$ cat config.mk
export PLATFORM = asap7
export DESIGN_NAME = dmem_arbiter
export DESIGN_NICKNAME = d
export VERILOG_FILES = /design/src/rtl/dmem_arbiter.sv
export SDC_FILE = /design/constraint.sdc
export NUM_CORES = 1
export LEC_CHECK = 0
export BUFFER_PORTS_ARGS = -buffer_cell BUFx2_ASAP7_75t_R
export CORE_ASPECT_RATIO = 0.9
export CORE_MARGIN = 1.5
export CORE_UTILIZATION = 38
export CORNER = BC
export CTS_BUF_LIST = BUFx2_ASAP7_75t_R
export CTS_CLUSTER_DIAMETER = 25
export DETAILED_ROUTE_END_ITERATION = 16
export GPL_TIMING_DRIVEN = 0
export PLACE_DENSITY_LB_ADDON = 0.15
export SLEW_MARGIN = 20
export SYNTH_ARGS = -nofsm -noshare
export SYNTH_HDL_FRONTEND = slang
export SYNTH_SLANG_ARGS = --single-unit
$ cat constraint.sdc
# times in ps, capacitances in fF
create_clock -name clock -period 230 [get_ports clock]
set_input_delay 0 -clock clock [delete_from_list [all_inputs] [get_ports clock]]
set_output_delay 0 -clock clock [all_outputs]
set_load 2 [all_outputs]
$ cat src/rtl/dmem_arbiter.sv
// dmem_arbiter: shares one single-port synchronous data RAM between the pipeline
// port (P) and the host port (H). Round-robin priority between the two, plus a
// host lock mode whose length is bounded by how long P has been kept waiting.
module dmem_arbiter #(
    parameter int ADDR_WIDTH = 10,
    parameter int DATA_WIDTH = 32,
    parameter int DEPTH      = 1024,
    parameter int LOCK_MAX   = 16
) (
    input  logic                  clock,
    input  logic                  reset_n,
    input  logic                  p_req,
    input  logic                  p_we,
    input  logic [ADDR_WIDTH-1:0] p_addr,
    input  logic [DATA_WIDTH-1:0] p_wdata,
    output logic                  p_gnt,
    output logic                  p_rvalid,
    output logic                  p_err,
    output logic [DATA_WIDTH-1:0] p_rdata,
    input  logic                  h_req,
    input  logic                  h_we,
    input  logic                  h_lock,
    input  logic [ADDR_WIDTH-1:0] h_addr,
    input  logic [DATA_WIDTH-1:0] h_wdata,
    output logic                  h_gnt,
    output logic                  h_rvalid,
    output logic                  h_err,
    output logic [DATA_WIDTH-1:0] h_rdata,
    output logic                  mem_en,
    output logic                  mem_we,
    output logic [ADDR_WIDTH-1:0] mem_addr,
    output logic [DATA_WIDTH-1:0] mem_wdata,
    input  logic [DATA_WIDTH-1:0] mem_rdata,
    output logic [1:0]            owner
);

    typedef enum logic [1:0] {
        RR_P   = 2'd0,
        RR_H   = 2'd1,
        LOCK_H = 2'd2
    } state_t;

    localparam logic [7:0] LOCK_LIM = 8'(LOCK_MAX);

    // Saturating increment of the P-waiting counter.
    function automatic logic [7:0] sat_inc(input logic [7:0] v);
        return (v >= LOCK_LIM) ? LOCK_LIM : v + 8'd1;
    endfunction

    // Address lies inside the populated part of the RAM.
    function automatic logic in_range(input logic [ADDR_WIDTH-1:0] a);
        return (32'(a) < DEPTH);
    endfunction

    state_t      state, state_nxt;
    logic [7:0]  lock_cnt, lock_cnt_nxt, lock_cnt_inc;
    logic        relock_blk, relock_blk_nxt;

    // Grant stage: decision before reset gating, and address range checks.
    logic        p_gnt_p0, h_gnt_p0;
    logic        p_ok_p0, h_ok_p0;

    // Return stage: registered read owner tag and error pulses.
    logic        rd_vld_p1, rd_tag_p1;
    logic        p_err_p1, h_err_p1;

    assign p_ok_p0      = in_range(p_addr);
    assign h_ok_p0      = in_range(h_addr);
    assign lock_cnt_inc = p_req ? sat_inc(lock_cnt) : lock_cnt;

    // Grant decision and next-state logic for the arbitration FSM.
    always_comb begin
        state_nxt      = state;
        lock_cnt_nxt   = lock_cnt;
        relock_blk_nxt = relock_blk;
        p_gnt_p0       = 1'b0;
        h_gnt_p0       = 1'b0;
        // A forced unlock stays in effect until the host lets go of h_lock.
        if (!h_lock) begin
            relock_blk_nxt = 1'b0;
        end
        case (state)
            RR_P: begin
                if (p_req) begin
                    p_gnt_p0 = 1'b1;
                end else if (h_req) begin
                    h_gnt_p0 = 1'b1;
                end
            end
            RR_H: begin
                if (h_req) begin
                    h_gnt_p0 = 1'b1;
                end else if (p_req) begin
                    p_gnt_p0 = 1'b1;
                end
            end
            LOCK_H: begin
                h_gnt_p0 = h_req;
            end
            default: begin
                state_nxt = RR_P;
            end
        endcase
        if (state == RR_P || state == RR_H) begin
            if (p_gnt_p0) begin
                state_nxt = RR_H;
            end else if (h_gnt_p0) begin
                if (h_lock && !relock_blk) begin
                    state_nxt    = LOCK_H;
                    lock_cnt_nxt = 8'd0;
                end else begin
                    state_nxt = RR_P;
                end
            end
        end else if (state == LOCK_H) begin
            lock_cnt_nxt = lock_cnt_inc;
            if (lock_cnt_inc == LOCK_LIM) begin
                state_nxt      = RR_P;
                relock_blk_nxt = h_lock;
            end else if (!h_lock) begin
                state_nxt = RR_P;
            end
        end
    end

    // Arbitration state, lock counter and relock block.
    always_ff @(posedge clock or negedge reset_n) begin
        if (!reset_n) begin
            state      <= RR_P;
            lock_cnt   <= 8'd0;
            relock_blk <= 1'b0;
        end else begin
            state      <= state_nxt;
            lock_cnt   <= lock_cnt_nxt;
            relock_blk <= relock_blk_nxt;
        end
    end

    assign p_gnt = p_gnt_p0 & reset_n;
    assign h_gnt = h_gnt_p0 & reset_n;
    assign owner = state;

    // RAM drive muxed from the granted port; idle bus is all zeros.
    always_comb begin
        mem_en    = 1'b0;
        mem_we    = 1'b0;
        mem_addr  = '0;
        mem_wdata = '0;
        if (p_gnt) begin
            mem_en    = p_ok_p0;
            mem_we    = p_we;
            mem_addr  = p_addr;
            mem_wdata = p_wdata;
        end else if (h_gnt) begin
            mem_en    = h_ok_p0;
            mem_we    = h_we;
            mem_addr  = h_addr;
            mem_wdata = h_wdata;
        end
    end

    // Grant -> return boundary: remember who owns the read data and who erred.
    always_ff @(posedge clock or negedge reset_n) begin
        if (!reset_n) begin
            rd_vld_p1 <= 1'b0;
            rd_tag_p1 <= 1'b0;
            p_err_p1  <= 1'b0;
            h_err_p1  <= 1'b0;
        end else begin
            rd_vld_p1 <= (p_gnt & ~p_we & p_ok_p0) | (h_gnt & ~h_we & h_ok_p0);
            rd_tag_p1 <= h_gnt;
            p_err_p1  <= p_gnt & ~p_ok_p0;
            h_err_p1  <= h_gnt & ~h_ok_p0;
        end
    end

    assign p_rvalid = rd_vld_p1 & ~rd_tag_p1;
    assign h_rvalid = rd_vld_p1 & rd_tag_p1;
    assign p_err    = p_err_p1;
    assign h_err    = h_err_p1;
    assign p_rdata  = p_rvalid ? mem_rdata : '0;
    assign h_rdata  = h_rvalid ? mem_rdata : '0;

endmodule

$ cat asap7_excerpts/config.mk
# Some lines of asap7/config.mk
# A value set with ?= is a default, which the design's own settings replace.
export DONT_USE_CELLS          = *x1p*_ASAP7* *xp*_ASAP7*
export DONT_USE_CELLS          += SDF* ICG*
export IO_PLACER_H             ?= M4
export IO_PLACER_V             ?= M5
export PLACE_DENSITY ?= 0.60
export MIN_ROUTING_LAYER       ?= M2
export MIN_CLK_ROUTING_LAYER   ?= M4
export MAX_ROUTING_LAYER       ?= M7
$ cat asap7_excerpts/tech.lef
# Some lines of asap7/lef/asap7_tech_1x_201209.lef
LAYER M2
  TYPE ROUTING ;
  DIRECTION HORIZONTAL ;
  WIDTH 0.018 ;
  PITCH 0.045 0.036 ;
END M2
LAYER M3
  TYPE ROUTING ;
  DIRECTION VERTICAL ;
  PITCH 0.036 ;
  WIDTH 0.018 ;
END M3
LAYER M4
  TYPE ROUTING ;
  DIRECTION HORIZONTAL ;
  PITCH 0.048 ;
  WIDTH 0.024 ;
END M4
LAYER M5
  TYPE ROUTING ;
  DIRECTION VERTICAL ;
  PITCH 0.048 ;
  WIDTH 0.024 ;
END M5
LAYER M6
  TYPE ROUTING ;
  DIRECTION HORIZONTAL ;
  PITCH 0.064 ;
  WIDTH 0.032 ;
END M6
LAYER M7
  TYPE ROUTING ;
  DIRECTION VERTICAL ;
  PITCH 0.064 ;
  WIDTH 0.032 ;
  TYPE ROUTING ;
  DIRECTION VERTICAL ;
END M7
# Some lines of asap7/lef/asap7sc7p5t_28_R_1x_220121a.lef
SITE asap7sc7p5t
  CLASS CORE ;
  SIZE 0.054 BY 0.270 ;
END asap7sc7p5t
$ cat asap7_excerpts/setRC.tcl
# Some lines of asap7/setRC.tcl
# kohm/um and fF/um, for estimates until the routed wires are extracted.
set_layer_rc -layer M2 -resistance 4.62311E-02 -capacitance 1.84542E-01
set_layer_rc -layer M3 -resistance 3.63251E-02 -capacitance 1.53955E-01
set_layer_rc -layer M4 -resistance 2.03083E-02 -capacitance 1.89434E-01
set_layer_rc -layer M5 -resistance 1.93005E-02 -capacitance 1.71593E-01
set_layer_rc -layer M6 -resistance 1.18619E-02 -capacitance 1.76146E-01
set_layer_rc -layer M7 -resistance 1.25311E-02 -capacitance 1.47030E-01
set_wire_rc -signal -resistance 3.23151E-02 -capacitance 1.73323E-01
set_wire_rc -clock -resistance 5.13971E-02 -capacitance 1.44549E-01
$ cat asap7_excerpts/cells.lib
/* An excerpt, not the whole library; the values are those that the flow read. It holds, for a
   selection of cell families, the type with the most total area after synthesis of run 1. Some
   cells of the worst setup path after synthesis of run 1 are included. Delay tables are given for
   some arcs of that path, cut to the rows and columns near its slews and loads. Where several
   tables fit an arc's edges, the slowest sets its delay; tables that set no delay on this path are
   left out. Further tables are examples, with their first few index points only. All files have the
   units and conditions of the first. Everything else is left out. */
/* asap7/lib/NLDM/asap7sc7p5t_AO_RVT_FF_nldm_211120.lib.gz */
library (asap7sc7p5t_AO_RVT_FF_nldm_211120) {
  delay_model : table_lookup;
  capacitive_load_unit (1,ff);
  leakage_power_unit : "1pW";
  time_unit : "1ps";
  voltage_unit : "1V";
  input_threshold_pct_fall : 50;
  input_threshold_pct_rise : 50;
  nom_temperature : 0;
  nom_voltage : 0.77;
  output_threshold_pct_fall : 50;
  output_threshold_pct_rise : 50;
  slew_lower_threshold_pct_fall : 10;
  slew_lower_threshold_pct_rise : 10;
  slew_upper_threshold_pct_fall : 90;
  slew_upper_threshold_pct_rise : 90;
  operating_conditions (PVT_0P77V_0C) {
    process : 1;
    temperature : 0;
    voltage : 0.77;
  }
  lu_table_template (delay_template_7x7_x1) {
    variable_1 : input_net_transition;
    variable_2 : total_output_net_capacitance;
  }
  cell (AO22x1_ASAP7_75t_R) {
    area : 0.13122;
    leakage_power () {
      value : 71.8776;
    }
    pin (Y) {
      direction : output;
      function : "(A1 * A2) + (B1 * B2)";
      timing () {
        related_pin : "A2";
        timing_sense : positive_unate;
        timing_type : combinational;
        when : "(A1 * !B1 * B2)";
        cell_rise (delay_template_7x7_x1) {
          index_1 ("10, 20");
          index_2 ("1.44, 2.88");
          values ( \
            "19.9347, 24.2837", \
            "22.7643, 27.1161" \
          );
        }
      }
    }
    pin (A1) {
      direction : input;
      capacitance : 0.415121;
    }
    pin (A2) {
      direction : input;
      capacitance : 0.451093;
    }
    pin (B1) {
      direction : input;
      capacitance : 0.439486;
    }
    pin (B2) {
      direction : input;
      capacitance : 0.466129;
    }
  }
}
/* asap7/lib/NLDM/asap7sc7p5t_INVBUF_RVT_FF_nldm_220122.lib.gz */
library (asap7sc7p5t_INVBUF_RVT_FF_nldm_211120) {
  lu_table_template (delay_template_7x7_x1) {
    variable_1 : input_net_transition;
    variable_2 : total_output_net_capacitance;
  }
  cell (BUFx4f_ASAP7_75t_R) {
    area : 0.11664;
    pin (Y) {
      direction : output;
      function : "A";
      timing () {
        related_pin : "A";
        timing_sense : positive_unate;
        timing_type : combinational;
        cell_rise (delay_template_7x7_x1) {
          index_1 ("10, 20, 40");
          index_2 ("2.88, 5.76, 11.52");
          values ( \
            "13.8758, 16.171, 20.2855", \
            "16.5135, 18.815, 22.9114", \
            "20.0382, 22.4149, 26.6022" \
          );
        }
      }
    }
    pin (A) {
      direction : input;
      capacitance : 1.08995;
    }
  }
  cell (BUFx6f_ASAP7_75t_R) {
    area : 0.1458;
    leakage_power () {
      value : 260.93;
    }
    pin (Y) {
      direction : output;
      function : "A";
    }
    pin (A) {
      direction : input;
      capacitance : 1.33316;
    }
  }
  cell (INVx3_ASAP7_75t_R) {
    area : 0.0729;
    pin (Y) {
      direction : output;
      function : "!A";
      timing () {
        related_pin : "A";
        timing_sense : negative_unate;
        timing_type : combinational;
        cell_fall (delay_template_7x7_x1) {
          index_1 ("20, 40");
          index_2 ("5.76, 11.52");
          values ( \
            "11.5694, 16.7122", \
            "14.8628, 21.7159" \
          );
        }
      }
    }
    pin (A) {
      direction : input;
      capacitance : 1.95945;
    }
  }
}
/* asap7/lib/NLDM/asap7sc7p5t_SIMPLE_RVT_FF_nldm_211120.lib.gz */
library (asap7sc7p5t_SIMPLE_RVT_FF_nldm_250407) {
  lu_table_template (delay_template_7x7) {
    variable_1 : input_net_transition;
    variable_2 : total_output_net_capacitance;
  }
  cell (AND2x2_ASAP7_75t_R) {
    area : 0.08748;
    cell_leakage_power : 91.3895;
    leakage_power () {
      value : 91.3895;
    }
    pin (Y) {
      direction : output;
      function : "(A * B)";
    }
    pin (A) {
      direction : input;
      capacitance : 0.565527;
    }
    pin (B) {
      direction : input;
      capacitance : 0.577011;
    }
  }
  cell (AND3x4_ASAP7_75t_R) {
    area : 0.20412;
    pin (Y) {
      direction : output;
      function : "(A * B * C)";
      timing () {
        related_pin : "C";
        timing_sense : positive_unate;
        timing_type : combinational;
        cell_rise (delay_template_7x7) {
          index_1 ("10, 20");
          index_2 ("5.76, 11.52");
          values ( \
            "24.6117, 29.5085", \
            "26.0258, 30.9204" \
          );
        }
      }
    }
    pin (A) {
      direction : input;
      capacitance : 1.08526;
    }
    pin (B) {
      direction : input;
      capacitance : 1.04071;
    }
    pin (C) {
      direction : input;
      capacitance : 1.07619;
    }
  }
}
/* asap7/lib/NLDM/asap7sc7p5t_SEQ_RVT_FF_nldm_220123.lib */
library (asap7sc7p5t_SEQ_RVT_FF_nldm_220123) {
  power_lut_template (passive_power_template_7x1) {
    variable_1 : input_transition_time;
  }
  cell (DFFASRHQNx1_ASAP7_75t_R) {
    area : 0.37908;
    leakage_power () {
      value : 190.671;
    }
    pin (QN) {
      direction : output;
      function : "IQN";
    }
    pin (CLK) {
      direction : input;
      capacitance : 0.503152;
      internal_power () {
        when : "(!D * !RESETN * !SETN * !QN)";
        rise_power (passive_power_template_7x1) {
          index_1 ("5, 10");
          values ( \
            "0.3345, 0.32966" \
          );
        }
      }
    }
    pin (D) {
      direction : input;
      capacitance : 0.623429;
    }
    pin (RESETN) {
      direction : input;
      capacitance : 0.802909;
    }
    pin (SETN) {
      direction : input;
      capacitance : 1.16446;
    }
    ff (IQN,IQNN) {
      clear : "!SETN";
      clocked_on : "CLK";
      next_state : "!D";
      preset : "!RESETN";
    }
  }
}
# Cells and area after synthesis of run 1, for the excerpt's cell types
# synth_cells_by_type
cell_type	n	total_area_um2
DFFASRHQNx1	13	4.928
AO22x1	36	4.724
AND2x2	35	3.062
BUFx6f	7	1.021
BUFx4f	3	0.350
AND3x4	1	0.204
INVx3	1	0.073
other types (26)	103	9.871
total	199	24.232

# Cell delays on the worst setup path before layout of run 1
# Ideal clock, no wire load.
# synth_path_start
path_type	reg2out
launch_clk_at_ps	0.0
# synth_path_arcs
cell_type	arc	edge_in_out	in_slew_ps	output_load_fF	arc_delay_ps	out_arrival_ps
DFFASRHQNx1	CLK->QN	rise->rise	0.0	4.80	51.2	51.2
INVx3	A->Y	rise->fall	38.4	7.18	16.3	67.5
AOI21x1	B->Y	fall->rise	20.3	1.71	14.7	82.2
AND3x4	C->Y	rise->rise	18.2	7.28	27.1	109.2
BUFx4f	A->Y	rise->rise	17.2	4.46	17.0	126.3
AO22x1	A2->Y	rise->rise	10.1	2.00	21.7	147.9
# synth_capture
arrival_ps	147.9
t_required_ps	230.0
path_slack_ps	82.1

==> run metrics, run 1 <==
status complete, no violations; shortest period the worst path allows 204 ps; largest net degree at the start of global routing 14; DRC violations left 0; Post-DRT Antenna Nets 0; wire length per cell 2.25 um; Layout Cells excl Fill 517; gr ovfl total 0; unrepaired setup endpoints after global routing no; Rel. slew slack 86.9%; placed cell areas 43.5 um^2; FFs w/ async S/R, synth 100%; Hold Path Depth 4; first-pass GRT wire length 1.70 mm; synth top area cells DFFASRHQNx1, AO22x1, AND2x2; critical path peak fanout 11; mean post-synth cell area 0.122 um^2; Routed Wire Length 1.17 mm; fin crit share 88.8%; hold_sp h_req; Setup WS post-layout 25.8 ps; DIE HEIGHT 10.6 um; clock root buffer master BUFx2; Reg-to-Reg Start owner[1]; layout net count 587; share of cells above drive strength 1 71.9%; clk slew on worst S/H paths 17 ps; final instance area 44.7 um^2; drt via density 6.33; Slew Viols, Final 0; DIE AREA 121 um^2; vias in the first global route 3048; kind of end point of the critical path output pin; reg2reg path depth 5; CP arrival 204 ps; count leader, synth AO22x1; most instantiated cells after synthesis AO22x1, AND2x2, AND3x1; core area 61.0 um^2; Resize count post-CTS 0; Top FF cell, synth DFFASRHQNx1; placement row count 27; Leak 27.0 nW; IO buf count 235; Die X 11.4 um; RePlAce Congestion 0.583; GRT Overall Usage 11.1%; Layout area overhead 84.4%; maximum VDD drop 2.83 mV; Worst Setup SP owner[1]; setup repair bufs after CTS 0; TritonCTS clock tree done; final setup vio count 0; CTS Buffer Depth 2; DRT iter0 DRCs 55; area share of the largest cell type after synthesis 20.3%; post-synth cell types 33; worst slew pin tran 41.9 ps; initial core utilization 39.7%; Syn Std Cell Area 24.2 um^2; Synth area leader DFFASRHQNx1; Clock Latency Late Sink 31 ps; placed cells 501; Pwr Total 0.497 mW; n_diodes 0; max_cap viols 0; pwr dens 11100 mW/mm^2; length of the first detailed-routing pass in iterations 3; Fin Setup TNS 0 ps; synth warn 1; hold crit path type input port to flip-flop; Achievable Freq 4900 MHz; register area share after synthesis 20.3%; DR vias 3273; Req. time, crit path 230 ps; Syn Inst Count 199; H-Tree Depth 1; final hold vios 0; skew final 1.74 ps; startpoint types flip-flop; io pins 239; Worst Setup Path Type flip-flop to output pin; # clock sinks 13; TritonCTS buffer count 3; number of synthesized register bits 13; dpl ws 63.8 ps; hpwl dp 1.04 mm
cell type report:
class | instances | area, um^2
clock buffer | 4 | 0.292
multi-input combinational | 152 | 16.4
tap | 54 | 1.57
tie | 15 | 0.656
fill | 373 | 16.3
inverter | 11 | 0.598
timing repair buffer | 247 | 18.0
sequential | 13 | 4.93
buffer | 21 | 2.17
cell families after synthesis:
kind of cell | synth area share [%]
buffers and inverters | 11.4
AOI/OAI and AO/OA | 34.2
and+or+nand+nor | 33.7
other | 0.361
DFF | 20.3
metrics by stage:
stage	utilization, %	hold slack (ps)
floorplan	-	-16.9
global placement	71.3	4.85
detailed placement	71.3	5.07
CTS	73.2	0.262
global route	73.2	0.843
finish	73.2	1.40
per-layer routing:
layer  vias to the layer above  share of wire [%]  GRT usage (%)  wire, um
M3                         345                 39           19.7       455
M2                        1548                 29           19.2       340
M7                           -                  0              0         0
M6                           0                  0              0         0
M1                        1244                  -              -         -
M5                           0                 13           6.79       150
M4                         136                 19           9.31       218
worst paths after layout:
kind	slack, ps	end
max reg2reg	67	rd_vld_p1
min in group asynchronous	9	lock_cnt[7]
min	1	owner[0]
max in group asynchronous	209	lock_cnt[2]
min reg2reg	40	relock_blk
max	26	mem_addr[1]
cells in the final DEF (no fill, tap or decap), types with 2 or more instances in the layout:
cell type / count
AO21x1: 3
OA211x2: 2
OA21x2: 4
OR2x2: 3
AO22x2: 8
TIELOx1: 2
TIEHIx1: 13
AO22x1: 36
AND3x1: 34
NOR2x1: 5
AND4x1: 3
DFFASRHQNx1: 13
AOI21x1: 5
BUFx2: 262
BUFx6f: 7
BUFx4f: 3
INVx4: 2
INVx1: 8
AND2x2: 35
NAND2x1: 2
flip-flops by register name, indices dropped and copies added, names as in the netlist:
register,cells
owner,2
lock_cnt,8
relock_blk,1
rd_vld_p1,1
rd_tag_p1,1
worst max-delay path, cell delays in order, from the launching register on:
cell	delay [ps]
DFFASRHQNx1	58
OA211x2	31
OA21x2	23
BUFx6f	21
AO22x2	21
BUFx2	15
timing repair:
action | in CTS | in global routing
setup endpoints to repair | 0 | 0
endpoints found under the hold margin | 18 | 0
hold buffers | 12 | 0
power breakdown:
part | internal, mW | total [mW] | switching [mW]
logic | 0.187 | 0.354 | 0.168
clock network | 0.0231 | 0.0511 | 0.0279
registers | 0.0760 | 0.0921 | 0.0161
(Power assumes the default switching activity.)
==> run 2, diff against run 1 <==
--- a/config.mk
+++ b/config.mk
@@ -11,10 +11,10 @@
 export CORE_UTILIZATION = 38
 export CORNER = BC
 export CTS_BUF_LIST = BUFx2_ASAP7_75t_R
-export CTS_CLUSTER_DIAMETER = 25
 export DETAILED_ROUTE_END_ITERATION = 16
 export GPL_TIMING_DRIVEN = 0
 export PLACE_DENSITY_LB_ADDON = 0.15
+export REMOVE_ABC_BUFFERS = 1
 export SLEW_MARGIN = 20
 export SYNTH_ARGS = -nofsm -noshare
 export SYNTH_HDL_FRONTEND = slang
==> run metrics, run 2 (same netlist as run 1, synthesis figures left out) <==
status complete, no violations; initial core utilization 39.7% (unchanged); Biggest register lock_cnt; FF/Latch Area 4.93 um^2 (unchanged); final hold vios 0 (unchanged); layout net count 570 (-2.9%); Slew Viols, Final 0 (unchanged); max_cap viols 0 (unchanged); RePlAce Congestion 0.578 (-0.91%); clock root buffer master BUFx2; max incr delay on CP 79 ps (+21 ps); DRC violations left 0 (unchanged); filler instances 371 (-0.54%); Req. time, crit path 230 ps (about the same); Routed Wire Length 1.18 mm (+1.5%); pwr dens 11100 mW/mm^2 (+0.14%); DIE HEIGHT 10.6 um (unchanged); hpwl dp 1.02 mm (-2.6%); skew final 2.04 ps (+0.305 ps); most frequent cells in the layout BUFx2, AO22x1, AND2x2, AND3x1; crit-path cells INVx1 > AND2x2 > BUFx2; DR vias 3202 (-2.2%); Pwr Total 0.480 mW (-3.6%); share of cells above drive strength 1 71.1% (-0.85 points); worst slew pin tran 163 ps (+121 ps); clk slew on worst S/H paths 17 ps (about the same); critical path peak fanout 33 (+22); drt via density 6.40 (+1.2%); Layout area overhead 77.6%; Achievable Freq 4570 MHz (-6.6%); shortest period the worst path allows 219 ps (+14.4 ps); placement row count 27 (unchanged); Layout Cells excl Fill 500 (-3.3%); kind of end point of the critical path output pin; unrepaired setup endpoints after global routing no; Clock Latency Late Sink 30 ps (about the same); fin crit share 95.0% (+6.3 points); # clock sinks 13 (unchanged); first-pass GRT wire length 1.71 mm (+0.53%); Worst Setup Path Type flip-flop to output pin; IO buf count 236 (+0.43%); GRT Overall Usage 11.1% (+0.060 points); max reg flops 8 (unchanged); length of the first detailed-routing pass in iterations 4 (+1); hold crit path type input port to flip-flop; gr ovfl total 0 (unchanged); core area 61.0 um^2 (unchanged); vias in the first global route 2954 (-3.1%); wire length per cell 2.36 um (+4.9%); Post-DRT Antenna Nets 0 (unchanged); final setup vio count 0 (unchanged); Rel. slew slack 49.2% (-38 points); Finished Core Util 70.5% (-2.7 points); commonest non-fill, non-tap cell in the layout BUFx2; io pins 239 (unchanged); largest net degree at the start of global routing 48 (+34); CTS Buffer Depth 2 (unchanged); Leak 25.3 nW (-6.1%); maximum VDD drop 3.66 mV (+29%); Die X 11.4 um (unchanged); CP arrival 219 ps (+14 ps); DRT iter0 DRCs 130 (+140%); placed cells 481 (-4.0%); multi-input logic area 16.8 um^2 (+1.9%); H-Tree Depth 1 (unchanged); startpoint types flip-flop; n_diodes 0 (unchanged); slowest cell on the critical path INVx1; TritonCTS clock tree done; DIE AREA 121 um^2 (unchanged); TritonCTS buffer count 3 (unchanged)
run 2: changes by cell type in the layout (fill, tap and decap cells not counted):
cell	previous run	this run
BUFx2	262	252
BUFx4f	3	0
BUFx6f	7	1
NOR2x1	5	4
NOR2x2	1	3
OA21x2	4	5
run 2: timing repair:
action / CTS / global route
gates resized for setup: 1 / 1
setup endpoints to repair: 33 / 74
endpoints found under the hold margin: 18 / 0
setup buffers: 1 / 0
gates cloned: 0 / 2
pin swaps: 0 / 1
hold buffers: 12 / 0
run 2: critical path, delay by kind of cell (launching register included):
family / cells / cell delay (ps)
buffers and inverters: 2 / 95
flip-flops: 1 / 58
AND/OR/NAND/NOR: 1 / 31
run 2: final timing paths:
check	from	endpoint	slack, ps	cells after the start
max	rd_vld_p1	p_rvalid	11	3
min	p_req	lock_cnt[0]	6	4
max reg2reg	owner[1]	rd_vld_p1	43	5
min reg2reg	relock_blk	relock_blk	40	1
max in group asynchronous	reset_n	lock_cnt[1]	209	4
min in group asynchronous	reset_n	lock_cnt[5]	9	4
run 2: power breakdown:
part           total, mW  internal [mW]  leakage, nW  switching, mW
Sequential         0.103         0.0760         1.36         0.0265
Clock             0.0501         0.0231        0.174         0.0270
Combinational      0.327          0.171         23.8          0.156
Total              0.480          0.270         25.3          0.210
run 2: through the flow:
step | setup TNS (ps) | worst slack, ps | instance area (um^2) | hold slack [ps]
after floorplan | 0 | 4.40 | 22.6 | -16.9
after global placement | -1270 | -40.0 | 41.4 | 5.20
after detailed placement | -1215 | -38.4 | 41.4 | 4.82
after CTS | 0 | 5.00 | 42.8 | 4.69
after global routing | 0 | 4.56 | 43.0 | 5.30
final | 0 | 11.4 | 43.0 | 5.60
run 2: per-layer routing:
layer  global-route usage [%]  up-vias  wire length [um]
M2                       20.0     1533               344
M6                          0        0                 0
M1                          -     1213                 -
M4                       9.82      130               229
M7                          0        -                 0
M5                       6.58        0               151
M3                       19.0      326               457
run 2: area by class of cell:
class                      instances  share of cell area [%]
timing repair buffer             249                    42.4
multi-input combinational        154                    38.9
sequential                        13                    11.5
tap                               54                    3.66
tie                               15                    1.52
inverter                          11                    1.39
clock buffer                       4                   0.678
==> run 3, diff against run 2 <==
--- a/config.mk
+++ b/config.mk
@@ -14,6 +14,7 @@
 export DETAILED_ROUTE_END_ITERATION = 16
 export GPL_TIMING_DRIVEN = 0
 export PLACE_DENSITY_LB_ADDON = 0.15
+export RECOVER_POWER = 50
 export REMOVE_ABC_BUFFERS = 1
 export SLEW_MARGIN = 20
 export SYNTH_ARGS = -nofsm -noshare
==> run metrics, run 3 (same netlist as run 1, synthesis figures left out) <==
status complete, no violations; power share of the combinational group 68.2% (about the same); share of cells above drive strength 1 70.9% (-0.22 points); Hold Path Depth 4 (unchanged); max reg flops 8 (unchanged); DRC violations left 0 (unchanged); largest net degree at the start of global routing 48 (unchanged); core area 61.0 um^2 (unchanged); skew final 2.02 ps (-0.0266 ps); FF-to-FF End rd_vld_p1; vias in the first global route 2954 (unchanged); final setup vio count 0 (unchanged); Worst Hold End lock_cnt[0]; Post-DRT Antenna Nets 0 (unchanged); Worst Setup Path Type flip-flop to output pin; hold_ws 5.87 ps (+0.277 ps); hold_sp p_req; critical path peak fanout 33 (unchanged); worst slew pin tran 162 ps (-0.873 ps); reg2reg path depth 5 (unchanged); Leak 25.3 nW (-0.26%); Reg2Reg Setup Slack 44 ps (about the same); Biggest register lock_cnt; Clock Latency Late Sink 30 ps (about the same); TritonCTS clock tree done; clock root buffer master BUFx2; slowest cell on the critical path INVx1; P_sw 0.209 mW (-0.24%); placed cells 481 (unchanged); crit-path cells INVx1 > AND2x2 > BUFx2; H-Tree Depth 1 (unchanged); n_diodes 0 (unchanged); gr ovfl total 0 (unchanged); io pins 239 (unchanged); kind of end point of the critical path output pin; Req. time, crit path 230 ps (about the same); Routed Wire Length 1.18 mm (+0.17%); placement row count 27 (unchanged); DIE HEIGHT 10.6 um (unchanged); max incr delay on CP 78 ps (about the same); IO buf count 236 (unchanged); unrepaired setup endpoints after global routing no; length of the first detailed-routing pass in iterations 4 (unchanged); P_int 0.269 mW (-0.20%); DRT iter0 DRCs 131 (+0.77%); final hold vios 0 (unchanged); drt via density 6.42 (+0.19%); sw frac 43.7% (about the same); Slew Viols, Final 0 (unchanged); CTS Buffer Depth 2 (unchanged); clk slew on worst S/H paths 17 ps (about the same); maximum VDD drop 3.66 mV (about the same); DIE AREA 121 um^2 (unchanged); wire length per cell 2.37 um (+0.17%); RePlAce Congestion 0.578 (unchanged); initial core utilization 39.7% (unchanged); hold crit path type input port to flip-flop; GRT Overall Usage 11.1% (unchanged); startpoint types flip-flop; Achievable Freq 4580 MHz (+0.16%); Flop pwr share 21.4% (about the same); Reg-to-Reg Start owner[1]; max_cap viols 0 (unchanged); # clock sinks 13 (unchanged); commonest non-fill, non-tap cell in the layout BUFx2; Die X 11.4 um (unchanged); first-pass GRT wire length 1.71 mm (unchanged); layout net count 570 (unchanged); DR vias 3208 (+0.19%); TritonCTS buffer count 3 (unchanged); hpwl dp 1.02 mm (unchanged); share of total power in the clock network 10.5% (about the same); shortest period the worst path allows 218 ps (-0.340 ps); CP arrival 218 ps (about the same); most frequent cells in the layout BUFx2, AO22x1, AND2x2, AND3x1; Layout area overhead 76.8%; Rel. slew slack 49.5% (+0.27 points); pwr dens 11200 mW/mm^2 (+0.19%); Layout Cells excl Fill 500 (unchanged); fin crit share 94.9% (-0.15 points)
==> run 3: cell count changes in the layout (fill, tap and decap cells not counted) <==
cell	previous run	this run
AND5x1	0	1
AND5x2	1	0
==> run 3: worst max path at each step <==
stage	from	to	slack [ps]
after global routing	rd_vld_p1	p_rvalid	5
final	rd_vld_p1	p_rvalid	12
after detailed placement	rd_tag_p1	h_rdata[3]	-38
after floorplan	rd_tag_p1	h_rdata[0]	4
after global placement	rd_tag_p1	h_rdata[12]	-40
after CTS	owner[0]	mem_wdata[9]	5
==> run 3: area by class of cell <==
type	count	area [um^2]
clock buffer	4	0.292
fill	373	18.2
inverter	11	0.598
multi-input combinational	154	16.6
sequential	13	4.93
tap	54	1.57
tie	15	0.656
timing repair buffer	249	18.2
==> run 3: timing repair <==
action,4_1_cts,5_1_grt
gates cloned,0,2
endpoints found under the hold margin,18,0
gates resized for setup,1,1
endpoints found under the setup margin,33,74
setup buffers,1,0
hold buffers,12,0
pin swaps,0,1
==> run 3: metrics by stage <==
| step | area, um^2 | total power [mW] | setup WS, ps | util (%) | setup TNS [ps] |
|---|---|---|---|---|---|
| floorplan | 22.6 | 0.278 | 4.40 | - | 0 |
| global placement | 41.4 | 0.416 | -40.0 | 67.9 | -1270 |
| detailed placement | 41.4 | 0.419 | -38.4 | 67.9 | -1215 |
| CTS | 42.8 | 0.478 | 5.00 | 70.1 | 0 |
| global route | 42.9 | 0.498 | 4.56 | 70.2 | 0 |
| finish | 42.9 | 0.479 | 11.7 | 70.2 | 0 |
==> run 3: power by group through the flow <==
stage	logic, mW	clock network [mW]	registers [mW]
global route	0.341	0.0540	0.104
floorplan	0.177	0	0.102
detailed placement	0.314	0	0.105
finish	0.326	0.0501	0.102
global placement	0.312	0	0.105
CTS	0.326	0.0512	0.101
==> run 3: worst max-delay path: cells and delay by family (launching register included) <==
kind / cells / cell delay (ps)
buffers and inverters: 2 / 94
and+or+nand+nor: 1 / 31
DFF: 1 / 58
==> run 3: routing by layer <==
layer  vias up  global-route usage (%)  wire (um)
M7           -                       0          0
M6           0                       0          0
M1        1213                       -          -
M4         130                    9.82        228
M2        1522                    20.0        346
M5           0                    6.58        153
M3         343                    19.0        455
